### src/rtl/voltmeter_pkg.sv
// voltmeter_pkg: types and constants shared by the voltmeter measurement path.
`default_nettype none

package voltmeter_pkg;

    localparam int MEAS_COUNT_W          = 12;
    localparam int DEFAULT_SETTLE_CYCLES = 16;

    typedef enum logic [1:0] {
        ST_IDLE    = 2'd0,
        ST_SETTLE  = 2'd1,
        ST_MEASURE = 2'd2,
        ST_DONE    = 2'd3
    } meas_state_t;

endpackage

`default_nettype wire

### src/rtl/comp_synchronizer.sv
// comp_synchronizer: comparator metastability chain; optional 3-sample majority
// filter when COMP_FILTER_EN is defined.
`default_nettype none

module comp_synchronizer #(
    parameter int SYNC_STAGES = 2
) (
    input  logic clk_i,
    input  logic rst_n_i,
    input  logic comp_i,
    output logic comp_sync_o
);

    logic [SYNC_STAGES-1:0] sync_q;
    logic                   sync_out;

    always_ff @(posedge clk_i or negedge rst_n_i) begin
        if (!rst_n_i) begin
            sync_q <= '0;
        end else begin
            sync_q <= {sync_q[SYNC_STAGES-2:0], comp_i};
        end
    end

    assign sync_out = sync_q[SYNC_STAGES-1];

`ifdef COMP_FILTER_EN
    logic [1:0] hist_q;
    logic       filt_q;

    // Majority of the current and two previous samples, registered: a lone
    // one-cycle pulse never wins the vote.
    always_ff @(posedge clk_i or negedge rst_n_i) begin
        if (!rst_n_i) begin
            hist_q <= '0;
            filt_q <= 1'b0;
        end else begin
            hist_q <= {hist_q[0], sync_out};
            filt_q <= (sync_out & hist_q[0]) | (sync_out & hist_q[1]) | (hist_q[0] & hist_q[1]);
        end
    end

    assign comp_sync_o = filt_q;
`else
    assign comp_sync_o = sync_out;
`endif

endmodule

`default_nettype wire

### src/rtl/measurement_window_ctrl.sv
// measurement_window_ctrl: settle-then-measure window sequencer feeding the
// voltmeter ones-density counter. Optional build macro: COMP_FILTER_EN.
`default_nettype none

module measurement_window_ctrl
    import voltmeter_pkg::*;
#(
    parameter int WINDOW_W      = MEAS_COUNT_W,
    parameter int SETTLE_CYCLES = DEFAULT_SETTLE_CYCLES,
    parameter int SYNC_STAGES   = 2
) (
    input  logic                clk_i,
    input  logic                rst_n_i,
    input  logic                start_i,
    input  logic                abort_i,
    input  logic                continuous_i,
    input  logic [WINDOW_W-1:0] window_len_i,
    input  logic                comp_i,
    output logic                count_clear_o,
    output logic                window_open_o,
    output logic                measurement_en_o,
    output logic                busy_o,
    output logic                done_o
);

    localparam logic [7:0]          SETTLE_LOAD = 8'(SETTLE_CYCLES - 1);
    localparam logic [WINDOW_W-1:0] WIN_ONE     = WINDOW_W'(1);

    meas_state_t         state_q, state_d;
    logic [WINDOW_W-1:0] win_len_q, win_len_d;
    logic [WINDOW_W-1:0] win_cnt_q, win_cnt_d;
    logic [7:0]          settle_cnt_q, settle_cnt_d;
    logic                load;
    logic                comp_sync;
    logic                count_clear_q, window_open_q, busy_q, done_q;

    comp_synchronizer #(
        .SYNC_STAGES (SYNC_STAGES)
    ) u_comp_sync (
        .clk_i       (clk_i),
        .rst_n_i     (rst_n_i),
        .comp_i      (comp_i),
        .comp_sync_o (comp_sync)
    );

    always_comb begin
        state_d      = state_q;
        win_len_d    = win_len_q;
        win_cnt_d    = win_cnt_q;
        settle_cnt_d = settle_cnt_q;
        load         = 1'b0;

        case (state_q)
            ST_IDLE: begin
                if (start_i && !abort_i) begin
                    load = 1'b1;
                end
            end
            ST_SETTLE: begin
                if (abort_i) begin
                    state_d = ST_IDLE;
                end else if (settle_cnt_q == 8'd0) begin
                    if (win_len_q != '0) begin
                        state_d   = ST_MEASURE;
                        win_cnt_d = win_len_q - WIN_ONE;
                    end else begin
                        state_d = ST_DONE;
                    end
                end else begin
                    settle_cnt_d = settle_cnt_q - 8'd1;
                end
            end
            ST_MEASURE: begin
                if (abort_i) begin
                    state_d = ST_IDLE;
                end else if (win_cnt_q == '0) begin
                    state_d = ST_DONE;
                end else begin
                    win_cnt_d = win_cnt_q - WIN_ONE;
                end
            end
            ST_DONE: begin
                if (abort_i) begin
                    state_d = ST_IDLE;
                end else if (continuous_i) begin
                    load = 1'b1;
                end else begin
                    state_d = ST_IDLE;
                end
            end
        endcase

        // Fresh start and continuous restart share the same reload.
        if (load) begin
            state_d      = ST_SETTLE;
            win_len_d    = window_len_i;
            settle_cnt_d = SETTLE_LOAD;
        end
    end

    // Outputs are decoded from the next state and registered, so every output
    // is glitch-free and aligned with the state it describes.
    always_ff @(posedge clk_i or negedge rst_n_i) begin
        if (!rst_n_i) begin
            state_q       <= ST_IDLE;
            win_len_q     <= '0;
            win_cnt_q     <= '0;
            settle_cnt_q  <= 8'd0;
            count_clear_q <= 1'b0;
            window_open_q <= 1'b0;
            busy_q        <= 1'b0;
            done_q        <= 1'b0;
        end else begin
            state_q       <= state_d;
            win_len_q     <= win_len_d;
            win_cnt_q     <= win_cnt_d;
            settle_cnt_q  <= settle_cnt_d;
            count_clear_q <= load;
            window_open_q <= (state_d == ST_MEASURE);
            busy_q        <= (state_d != ST_IDLE);
            done_q        <= (state_d == ST_DONE);
        end
    end

    assign count_clear_o    = count_clear_q;
    assign window_open_o    = window_open_q;
    assign measurement_en_o = window_open_q & comp_sync;
    assign busy_o           = busy_q;
    assign done_o           = done_q;

endmodule

`default_nettype wire

### config.mk
export PLATFORM = ihp-sg13g2
export DESIGN_NAME = measurement_window_ctrl
export DESIGN_NICKNAME = d
export VERILOG_FILES = /design/src/rtl/voltmeter_pkg.sv /design/src/rtl/comp_synchronizer.sv /design/src/rtl/measurement_window_ctrl.sv
export SDC_FILE = /design/constraint.sdc
export NUM_CORES = 1
export LEC_CHECK = 0
export ABC_AREA = 1
export BUFFER_PORTS_ARGS = -buffer_cell sg13g2_buf_4
export CAP_MARGIN = 20
export CORE_AREA = 24 24 117 97
export CTS_CLUSTER_SIZE = 4
export DETAILED_ROUTE_END_ITERATION = 12
export DIE_AREA = 0 0 141 121
export PLACE_DENSITY = 0.87
export SETUP_SLACK_MARGIN = 0.15
export SLEW_MARGIN = 20
export SYNTH_ARGS = -nofsm -noshare
export SYNTH_HDL_FRONTEND = slang
export SYNTH_HIERARCHICAL = 1
export SYNTH_SLANG_ARGS = --single-unit
### constraint.sdc
create_clock -name clk_i -period 1.8 [get_ports clk_i]
set_input_delay 0.09 -clock clk_i [delete_from_list [all_inputs] [get_ports clk_i]]
set_output_delay 0.09 -clock clk_i [all_outputs]
set_load 0.02 [all_outputs]
### Word level (Yosys, flattened, before mapping)

Index checks and enable logic that the tools add are counted.

* add/subtract/negate cells: 3
* eq/ne operators: 12
* mux-type cells: 23
* bitwise operators: 1
* reduce and logical (&&, ||, !) cells: 11

Operator list (count)
* $mux 12: 5
* $mux 8: 4
* $pmux 12 s2: 1
* $sub 12x1->12 const B: 2
* $mux 2: 7
* $logic_not 12->1: 1
* $ne 2x2->1 const B: 6
* $reduce_bool 12->1: 1
* $eq 2x2->1 const B: 4
* $logic_not 8->1: 1
* $sub 8x1->8 const B: 1
* $pmux 2 s3: 1
* $reduce_and 6->1: 1
* $reduce_bool 2->1: 3
* $mux 1: 4
* $reduce_and 3->1: 1
* $eq 2x1->1 const B: 1
* $logic_not 2->1: 1
* $ne 2x1->1 const B: 1
* $pmux 1 s2: 1
* $and 1x1->1: 1
* $logic_and 1x1->1: 1
* $logic_not 1->1: 1

* register bits: 40
* input bits: 18

### Logic depth before layout (Yosys ltp)

Gate-level depths: netlist (run 1).

* word-level depth: 7
* depth in mapped cells: 13
* depth with buffers taken out: 13

### Modules after synthesis

The synthesis (run 1) kept the hierarchy.

Modules (own cells, without submodules)
* measurement_window_ctrl: times used 1, cells each 226, area an instance 3538.0 um^2, seq. area each 1861.6 um^2
* comp_synchronizer: times used 1, cells each 2, area an instance 98.0 um^2, seq. area each 98.0 um^2

### Worst setup path before layout (run 1)

Ideal clock, no wire load.

* path type: register -> register
* start: register state_q[0]
* end: register win_cnt_q[11]
* setup time: 0.117 ns
* arrival: 1.226 ns
* required time: 1.683 ns
* slack: 0.457 ns
* stages on the path, launching flop included: 14
* cell sequence: dfrbpq_1 -> inv_8 -> nand2_2 -> nand2_2 -> nand2_2 -> nor2_2 -> nand3_1 -> nor3_2 -> nand3_1 -> nor3_2 -> nand2_2 -> nand2_1 -> nand3_1 -> nand2_1

* longest elaborated chain between the ends: 3
* elaborated cells between the ends (all ways): 10

RTL lines
* start: declaration: RTL line measurement_window_ctrl.sv:29 `meas_state_t state_q, state_d;`
* start signal: assignment: RTL line measurement_window_ctrl.sv:114 `state_q <= state_d;`
* $eq 2x2->1 or $eq 2x1->1 (tied branches): RTL line measurement_window_ctrl.sv:53 `case (state_q)`
* $ne 2x2->1 (no source line) or $reduce_bool 2->1 (tied branches)
* $reduce_and 6->1 (no source line)
* end signal: assignment: RTL line measurement_window_ctrl.sv:116 `win_cnt_q <= win_cnt_d;`
* end: declaration: RTL line measurement_window_ctrl.sv:31 `logic [WINDOW_W-1:0] win_cnt_q, win_cnt_d;`

Parallel ways exist; a longest one is shown, timed or not.
A chain may end at the register's enable or synchronous reset.

### Worst setup path after layout (run 1)

* start: register state_q[0]
* end: register win_cnt_q[10]

The elaborated chain is that of the path after synthesis.

==> impl_metrics.ini, run 1 <==
[status]
status = completed

[power]
leakage_nw = 155
ir_drop_uv = 5000
p_per_area_nw_per_um2 = 478

[drt]
drt.antenna.violating_nets = 0
finalWirelength_um = 6190
via_per_inst = 6.04
vias = 1666
drt_iter0_drc = 126
dr.pass1.iters = 4
drcViolationCount = 0
post_drt_wl_per_cell_um = 22.4

[grt]
grt_max_degree = 9
grtUsagemetal4_pct = 0
grtUsagemetal2_pct = 13.7
antenna_found_initial = 0
gr-max-usage-layer = Metal2
grt_pass1_vias = 1639
grt.metal3_usage_pct = 8.18
overflow = 0
grt_first_pass_wirelength_um = 9990
grtUsageTotal_pct = 5.29

[critical_path]
reg2reg_slack_ns = 0.23
slowest_stage = dfrbpq_2
critPathRequiredTime_ns = 1.90
worstPathMaxFanout = 8
critPathMaxStageDelay_ns = 0.21
worstPathArrival_ns = 1.67
critPathTopFamily = simple AND/OR/NAND/NOR gates
cp_num_buf_inv = 4
endpoint_kind = flip-flop
timing_worst_setup_path_type = flip-flop to flip-flop
path_cells = inv_8 > nand2_2 > buf_2 > buf_2 > o21ai_1 > inv_1 > nor3_2 > nand3_1 > nor3_2 > nand2_2 > nand3_1 > nor2b_1
startpoint_type = flip-flop

[synth]
yosys.area_share.simple_pct = 24.0
synth.most_common_cell = dfrbpq_1
netlist.area_leader.share_pct = 53.9
synth_seq_cells = 40
synthMuxAreaShare_pct = 2.50
syn_area_um2 = 3640
yosys-top-cells-area = dfrbpq_1 54%, nand2_1 5.6%, o21ai_1 5.5%
syn_inst = 228
synth_comb_area_leader = simple AND/OR/NAND/NOR gates
ys.flop_type = dfrbpq_1
ys_warn_count = 4
synth_area_per_cell_um2 = 15.9
synth_cell_types = 30
synth_top_area_cell = dfrbpq_1
ys_top_cells_by_count = 40 x dfrbpq_1, 31 x inv_1, 28 x nand2_1, 24 x nor2_1, 22 x o21ai_1
synth_xor_area_share_pct = 1.60
synth.net_count = 246
yosysSeqAreaShare_pct = 53.9
synth_compound_area_share_pct = 10.8

[worst_hold_path]
hold_class = primary input to flip-flop

[timing]
slew_violations = 0
maxSlewHeadroom_pct = 89.5
tns_ns = 0
finalCritPeriodShare_pct = 87.2
finalSetupViolations = 0
period_needed_ns = 1.57
finalHoldViolations = 0
rsz0062_at_grt = no
fmax_ghz = 0.637
finClkSkew_ns = 0.00430
drv_fanout = 0
worstMarginPinSlew_ns = 0.264

[cts]
cts_inserted_buffers = 9
clk_path_buf_depth = 2
root_buffer = buf_4
clk_pin_slew_ns = 0.04
clk_latency_ns = 0.22
cts_max_level = 3
clock-sinks = 40
cts_tree = done

[floorplan]
well_tap_count = 0
die_area_um2 = 17100
die_height_um = 121
rows = 18
initial_core_util_pct = 57.7
die_w_um = 141
coreArea_um2 = 6300
io_pins = 23

[final_layout]
nets = 296
drive_above_1_share_pct = 18.1
antennaDiodeCount = 0
fin_util_pct = 66.9
layoutNonFillerInstCount = 276
syn2layout_area_growth_pct = 16.0

[placement]
io_buffers = 22
finalWeightedCongestion = 0.492
hpwl_um = 4740
dp.cells = 259

[run]
drv_cap = 0
==> final timing paths <==
| path | startpoint | endpoint | cells after the start |
|---|---|---|---|
| worst max-delay path | state_q[0] | win_cnt_q[10] | 12 |
| worst min-delay path | window_len_i[8] | win_len_q[8] | 3 |
| worst max register to register | state_q[0] | win_cnt_q[10] | 12 |
| worst min register to register | u_comp_sync/sync_q[0] | u_comp_sync/sync_q[1] | 0 |
| max in group asynchronous | rst_n_i | state_q[0] | 3 |
| min in group asynchronous | rst_n_i | win_cnt_q[4] | 1 |
==> placed cells by master (no fill, tap or decap), types with 3 or more instances in the layout <==
cell type,Yosys,final
inv_1,31,31
buf_2,1,3
nand3_1,18,18
nor4_1,5,5
buf_4,1,33
o21ai_1,22,22
mux2_1,5,5
a21oi_1,17,17
nand2_1,28,28
buf_1,4,18
nor2_1,24,24
nand4_1,4,4
xnor2_1,3,3
nand2_2,5,5
dfrbpq_1,40,38
==> power breakdown <==
| group | switching (mW) | internal, mW |
|---|---|---|
| Sequential | 0.0577 | 1.33 |
| Clock | 0.186 | 0.183 |
| Combinational | 0.146 | 0.115 |
| Total | 0.390 | 1.63 |
==> cell families (layout without fill, tap and decap cells) <==
kind of cell           Yosys count  after routing
AO/OA/AOI/OAI                   42             42
XOR/XNOR                         4              4
buffers and inverters           39             87
flip-flops                      40             40
multiplexers                     5              5
AND/OR/NAND/NOR                 98             98
==> area by class of cell <==
type                       count  area (um2)
timing repair buffer          46         523
fill                         315        2090
sequential                    40        1960
clock buffer                   9         131
inverter                      32         187
multi-input combinational    149        1410
==> repair_timing <==
action | 4_1_cts | 5_1_grt
setup endpoints to repair | 2 | 8
setup buffers | 0 | 7
hold buffers | 1 | 0
endpoints found under the hold margin | 1 | 0
resized for setup | 1 | 3
pin swaps | 0 | 3
==> sequential cells by signal (all words and copies together), names as in the netlist <==
register	cells
busy_o	1
count_clear_o	1
done_o	1
settle_cnt_q	8
state_q	2
u_comp_sync/sync_q	2
win_cnt_q	12
win_len_q	12
window_open_o	1
==> worst min-delay path: cells and delay by family <==
family / cells / cell delay (ns)
AND/OR/NAND/NOR: 1 / 0.06
buffers and inverters: 1 / 0.06
AO/OA/AOI/OAI: 1 / 0.03
==> through the flow <==
stage                     setup slack, ns  power (mW)  cell area (um2)  hold slack (ns)
after floorplan                     0.457        1.55             3640            0.122
after global placement              0.264        1.63             4000            0.182
after detailed placement            0.143        1.65             4000            0.183
after CTS                           0.174        2.02             4150           0.0326
after global routing                0.136        2.10             4220           0.0261
final                               0.231        2.02             4220           0.0449
==> layer usage <==
metal,part of all wire (%),wire (um),up-vias
Metal2,55,3390,752
Metal3,43,2650,29
Metal1,-,-,885
Metal5,0,0,-
Metal4,2.4,148,0
(Power assumes the default switching activity.)
==> run 2: changes to the inputs <==
--- a/config.mk
+++ b/config.mk
@@ -5,13 +5,12 @@
 export SDC_FILE = /design/constraint.sdc
 export NUM_CORES = 1
 export LEC_CHECK = 0
-export ABC_AREA = 1
 export BUFFER_PORTS_ARGS = -buffer_cell sg13g2_buf_4
 export CAP_MARGIN = 20
-export CORE_AREA = 24 24 117 97
+export CORE_AREA = 24 24 122 101
 export CTS_CLUSTER_SIZE = 4
 export DETAILED_ROUTE_END_ITERATION = 12
-export DIE_AREA = 0 0 141 121
+export DIE_AREA = 0 0 146 125
 export PLACE_DENSITY = 0.87
 export SETUP_SLACK_MARGIN = 0.15
 export SLEW_MARGIN = 20
==> run 2 against run 1 <==
Net effect: fmax is 1.2% higher; power up 6.4%; setup slack gained 0.019 ns; flip-flop and latch count stayed put; sequential power is 5% higher; core utilization up 0.54 points; clock power rose by 1%; clock skew is 0.0062 ns higher; cell area up 12%; area after synthesis rose by 14%; die area rose by 7.0%; critical endpoint is now win_cnt_q[6].
==> impl_metrics.ini, run 2 <==
[status]
status = completed

[synth]
syn_area_um2 = 4160
synth_seq_cells = 40
synth_area_per_cell_um2 = 16.6
ys_top_cells_by_count = 40 x dfrbpq_1, 27 x mux2_1, 24 x nor2_1, 24 x o21ai_1, 22 x a21oi_1
netlist.area_leader.share_pct = 47.1
synth_cell_types = 29
synth_top_area_cell = dfrbpq_1
ys.flop_type = dfrbpq_1
synth.most_common_cell = dfrbpq_1
ys_warn_count = 4
syn_inst = 251
yosysSeqAreaShare_pct = 47.1
yosys-top-cells-area = dfrbpq_1 47%, mux2_1 12%, o21ai_1 5.2%
synth.net_count = 269

[final_layout]
final_common_cell = dfrbpq_1
drive_above_1_share_pct = 13.0
fillers = 324
nets = 320
fin_util_pct = 67.4
antennaDiodeCount = 0
layoutNonFillerInstCount = 300
syn2layout_area_growth_pct = 13.9
reg_top3 = win_cnt_q (12), win_len_q (12), settle_cnt_q (8)
final_cell_mix = 40 x dfrbpq_1, 31 x buf_4, 27 x mux2_1

[floorplan]
rows = 19
io_pins = 23
initial_core_util_pct = 59.2
coreArea_um2 = 7030
die_w_um = 146
well_tap_count = 0
die_height_um = 125
die_area_um2 = 18300

[timing]
slew_violations = 0
period_needed_ns = 1.55
rsz0062_at_grt = yes
finalHoldViolations = 0
fmax_ghz = 0.645
fin_ws_ns = 0.250
worstMarginPinSlew_ns = 0.393
maxSlewHeadroom_pct = 84.3
finalSetupViolations = 0
drv_fanout = 0
tns_ns = 0
finClkSkew_ns = 0.0105
finalCritPeriodShare_pct = 86.1

[placement]
dp.cells = 284
pre_cts_slack_ns = 0.164
hpwl_um = 5680
io_buffers = 22
finalWeightedCongestion = 0.502

[critical_path]
endpoint_kind = flip-flop
worstPathArrival_ns = 1.66
startpoint_type = flip-flop
worstPathMaxFanout = 8
critPathRequiredTime_ns = 1.91
timing_worst_setup_path_type = flip-flop to flip-flop

[power]
leakage_nw = 173
ir_drop_uv = 6410
p_per_area_nw_per_um2 = 453
fin_total_pwr_mw = 2.15

[cts]
root_buffer = buf_4
clk_path_buf_depth = 2
cts_tree = done
clk_pin_slew_ns = 0.05
clk_latency_ns = 0.24
cts_max_level = 3
clock-sinks = 40
cts_inserted_buffers = 9

[drt]
drcViolationCount = 0
finalWirelength_um = 7450
dr.pass1.iters = 4
dr_wl_metal4_um = 323
drt_iter0_drc = 103
wl_metal2_um = 3520
vias = 1981
post_drt_wl_per_cell_um = 24.8
drt.antenna.violating_nets = 0
top_layer = Metal5
via_per_inst = 6.60
metal3_length_um = 3560

[run]
drv_cap = 0

[worst_hold_path]
hold_class = primary input to flip-flop

[grt]
grt_max_degree = 9
antenna_found_initial = 0
overflow = 0
grtUsageTotal_pct = 5.83
grt_pass1_vias = 1985
grt_first_pass_wirelength_um = 12000
-- run 2: cell types whose count changed in the layout (fill, tap and decap cells not counted), sizes merged, moves of 4 or more --
| cell | previous run | this run |
|---|---|---|
| a21oi | 18 | 22 |
| buf | 54 | 59 |
| inv | 32 | 12 |
| mux2 | 5 | 27 |
| nand2 | 33 | 11 |
| nand2b | 2 | 8 |
| nand3 | 18 | 6 |
| nor2b | 1 | 6 |
| nor3 | 3 | 10 |
| or2 | 0 | 9 |
-- run 2: power by group --
part	total [mW]	switching [mW]	internal (mW)
clock	0.373	0.190	0.183
sequential	1.46	0.107	1.35
combinational	0.315	0.150	0.165
total	2.15	0.447	1.70
-- run 2: final timing paths --
kind                                  startpoint                    end  slack, ns  depth (start not counted)
max                                   state_q[1]           win_cnt_q[6]       0.25                          8
min                                      abort_i             state_q[1]       0.01                          2
max reg2reg                           state_q[1]           win_cnt_q[6]       0.25                          8
min reg2reg                u_comp_sync/sync_q[0]  u_comp_sync/sync_q[1]       0.21                          0
max in group asynchronous                rst_n_i  u_comp_sync/sync_q[1]       1.26                          3
min in group asynchronous                rst_n_i           win_cnt_q[8]       0.08                          1
-- run 2: per-layer routing --
layer   up-vias  global-route usage (%)
Metal5        -                   0.116
Metal4        2                  0.0752
Metal3       67                    9.75
Metal2      889                    13.8
Metal1     1023                       -
-- run 2: cell type report --
class	count	area, um2	area share [%]
sequential	40	1960	41.3
clock buffer	9	131	2.75
timing repair buffer	51	548	11.6
inverter	12	65.3	1.38
multi-input combinational	188	2040	43.0
-- run 2: timing repair --
action                                 in CTS  in global routing
endpoints found under the hold margin       1                  0
hold buffers                                1                  0
resized for setup                           0                  1
setup endpoints to repair                   0                  5
setup buffers                               0                  6
-- run 2: cell families (layout without fill, tap and decap cells) --
logic type | count (synthesis) | after routing | share of synthesized area (%)
flops | 40 | 40 | 47.1
simple gates | 99 | 99 | 22.1
buf+inv | 23 | 72 | 3.92
xor+xnor | 5 | 5 | 1.74
mux | 27 | 27 | 11.8
compound gates | 57 | 57 | 13.3
-- run 2: critical path, stage by stage (launching register included) --
cell	delay [ns]
dfrbpq_1	0.23
nor2b_2	0.16
buf_1	0.16
buf_2	0.16
mux2_1	0.15
nand2b_1	0.14
or4_1	0.23
mux2_1	0.13
a22oi_1	0.08
-- run 2: metrics by stage --
step | hold WS (ns) | cell area, um2
2_1_floorplan | 0.122 | 4160
3_3_place_gp | 0.182 | 4550
3_5_place_dp | 0.183 | 4550
4_1_cts | 0.00866 | 4690
5_1_grt | 0.00630 | 4740
6_report | 0.0144 | 4740
==> run 3: changes to the inputs <==
--- a/config.mk
+++ b/config.mk
@@ -7,11 +7,11 @@
 export LEC_CHECK = 0
 export BUFFER_PORTS_ARGS = -buffer_cell sg13g2_buf_4
 export CAP_MARGIN = 20
-export CORE_AREA = 24 24 122 101
+export CORE_AREA = 24 24 129 106
 export CTS_CLUSTER_SIZE = 4
 export DETAILED_ROUTE_END_ITERATION = 12
-export DIE_AREA = 0 0 146 125
-export PLACE_DENSITY = 0.87
+export DIE_AREA = 0 0 153 130
+export PLACE_DENSITY = 0.78
 export SETUP_SLACK_MARGIN = 0.15
 export SLEW_MARGIN = 20
 export SYNTH_ARGS = -nofsm -noshare
==> run 3 against run 2 <==
Net effect: worst hold slack better by 0.0093 ns; first-iteration DRC count decreased by 2.9%; clock-buffer cell count did not move; combinational power hardly changed; critical path depth did not move; via count shrank 4.2%; wire length down 1.5%; power is 0.38% lower; setup slack got worse by 0.036 ns; global-route usage down 0.65 points; cell count down 0.67%; critical path type unchanged; largest cell class unchanged; highest routed layer is now Metal4.
==> impl_metrics.ini, run 3 (synthesis gave the netlist of run 2 again) <==
[final_layout]
final_common_cell = dfrbpq_1
final_cell_mix = 40 x dfrbpq_1, 32 x buf_4, 27 x mux2_1
fillers = 464
reg_top3 = win_cnt_q (12), win_len_q (12), settle_cnt_q (8)
syn2layout_area_growth_pct = 13.9
final_area_um2 = 4740
antennaDiodeCount = 0
nets = 318
drive_above_1_share_pct = 13.1
fin_util_pct = 57.1

[critical_path]
r2r_start = state_q[1]
slowest_stage = dfrbpq_1
critPathRequiredTime_ns = 1.90
path_cells = nor2b_2 > buf_1 > buf_1 > mux2_1 > nor3_1 > nand2_1 > mux2_1 > a22oi_1
reg2reg_to = win_cnt_q[10]
timing_worst_setup_path_type = flip-flop to flip-flop
critPathTopFamily = simple AND/OR/NAND/NOR gates
worstPathArrival_ns = 1.69
cp_num_buf_inv = 2
r2r_cells = 8
critPathMaxStageDelay_ns = 0.24
endpoint_kind = flip-flop
worstPathMaxFanout = 7
reg2reg_slack_ns = 0.21
startpoint_type = flip-flop

[drt]
post_drt_wl_per_cell_um = 24.6
via_per_inst = 6.37
drcViolationCount = 0
drt_iter0_drc = 100
dr.pass1.iters = 4
drt.antenna.violating_nets = 0
vias = 1897
finalWirelength_um = 7330

[cts]
cts_tree = done
clk_pin_slew_ns = 0.04
clk_path_buf_depth = 2
clk_latency_ns = 0.23
root_buffer = buf_4
cts_inserted_buffers = 9
clock-sinks = 40
cts_max_level = 3

[timing]
finalCritPeriodShare_pct = 88.1
slew_violations = 0
rsz0062_at_grt = yes
finalSetupViolations = 0
tns_ns = 0
drv_fanout = 0
maxSlewHeadroom_pct = 88.3
finalHoldViolations = 0
finClkSkew_ns = 0.00723
worstMarginPinSlew_ns = 0.293
period_needed_ns = 1.59
fmax_ghz = 0.631

[grt]
grt_first_pass_wirelength_um = 11800
antenna_found_initial = 0
grtUsageTotal_pct = 5.18
overflow = 0
grt_max_degree = 9
grt_pass1_vias = 1913

[power]
p_per_area_nw_per_um2 = 451
leakage_nw = 247
ir_drop_uv = 3720

[status]
status = completed

[placement]
hpwl_um = 5690
io_buffers = 22
finalWeightedCongestion = 0.487
place_area_um2 = 4560

[worst_hold_path]
whs_path_depth = 3
hold_class = primary input to flip-flop
hold_end = win_len_q[9]
hp-start = window_len_i[9]

[floorplan]
die_area_um2 = 19900
die_height_um = 130
rows = 21
initial_core_util_pct = 50.1
coreArea_um2 = 8310
io_pins = 23
die_w_um = 153
well_tap_count = 0

[run]
drv_cap = 0
run 3: tightest hold or removal path, stage by stage:
cell and delay (ns):
buf_4 0.06, nand2_1 0.03, o21ai_1 0.04
run 3: worst max path at each step:
stage,startpoint,end,cells after the start
2_1_floorplan,state_q[1],win_cnt_q[5],7
5_1_grt,state_q[1],win_cnt_q[10],8
4_1_cts,state_q[0],win_cnt_q[6],7
6_report,state_q[1],win_cnt_q[10],8
3_5_place_dp,state_q[0],win_cnt_q[6],7
3_3_place_gp,state_q[1],win_cnt_q[10],8
run 3: metal layers:
layer	GRT usage, %	share of wire (%)	wire, um	vias to the layer above
Metal1	-	-	-	1022
Metal5	0	0	0	-
Metal4	0	1.2	90	0
Metal2	11.9	50	3680	855
Metal3	9.05	49	3560	20
run 3: repair_timing:
| item | in CTS | in global routing |
|---|---|---|
| resized for setup | 0 | 2 |
| setup endpoints to repair | 0 | 3 |
| setup buffers | 0 | 3 |
| hold endpoints to repair | 1 | 0 |
| hold buffers | 1 | 0 |
run 3: area by class of cell:
| type | instances | area [um2] | area share [%] |
|---|---|---|---|
| Inverter | 12 | 65.3 | 1.38 |
| Sequential cell | 40 | 1960 | 41.3 |
| Multi-Input combinational cell | 188 | 2050 | 43.3 |
| Clock buffer | 9 | 131 | 2.75 |
| Timing Repair Buffer | 49 | 535 | 11.3 |
run 3: report_power, final:
part,total [mW],internal [mW],switching [mW]
clock network,0.367,0.183,0.184
logic,0.316,0.166,0.150
registers,1.46,1.35,0.103
total,2.14,1.70,0.437
run 3: metrics by stage:
stage	setup slack [ns]	hold slack, ns	std cells	power, mW
after global routing	0.113	0.0119	298	2.23
final	0.214	0.0238	298	2.14
after CTS	0.232	0.00935	295	2.14
after floorplan	0.415	0.122	251	1.66
after detailed placement	0.232	0.182	285	1.78
after global placement	0.300	0.182	285	1.77
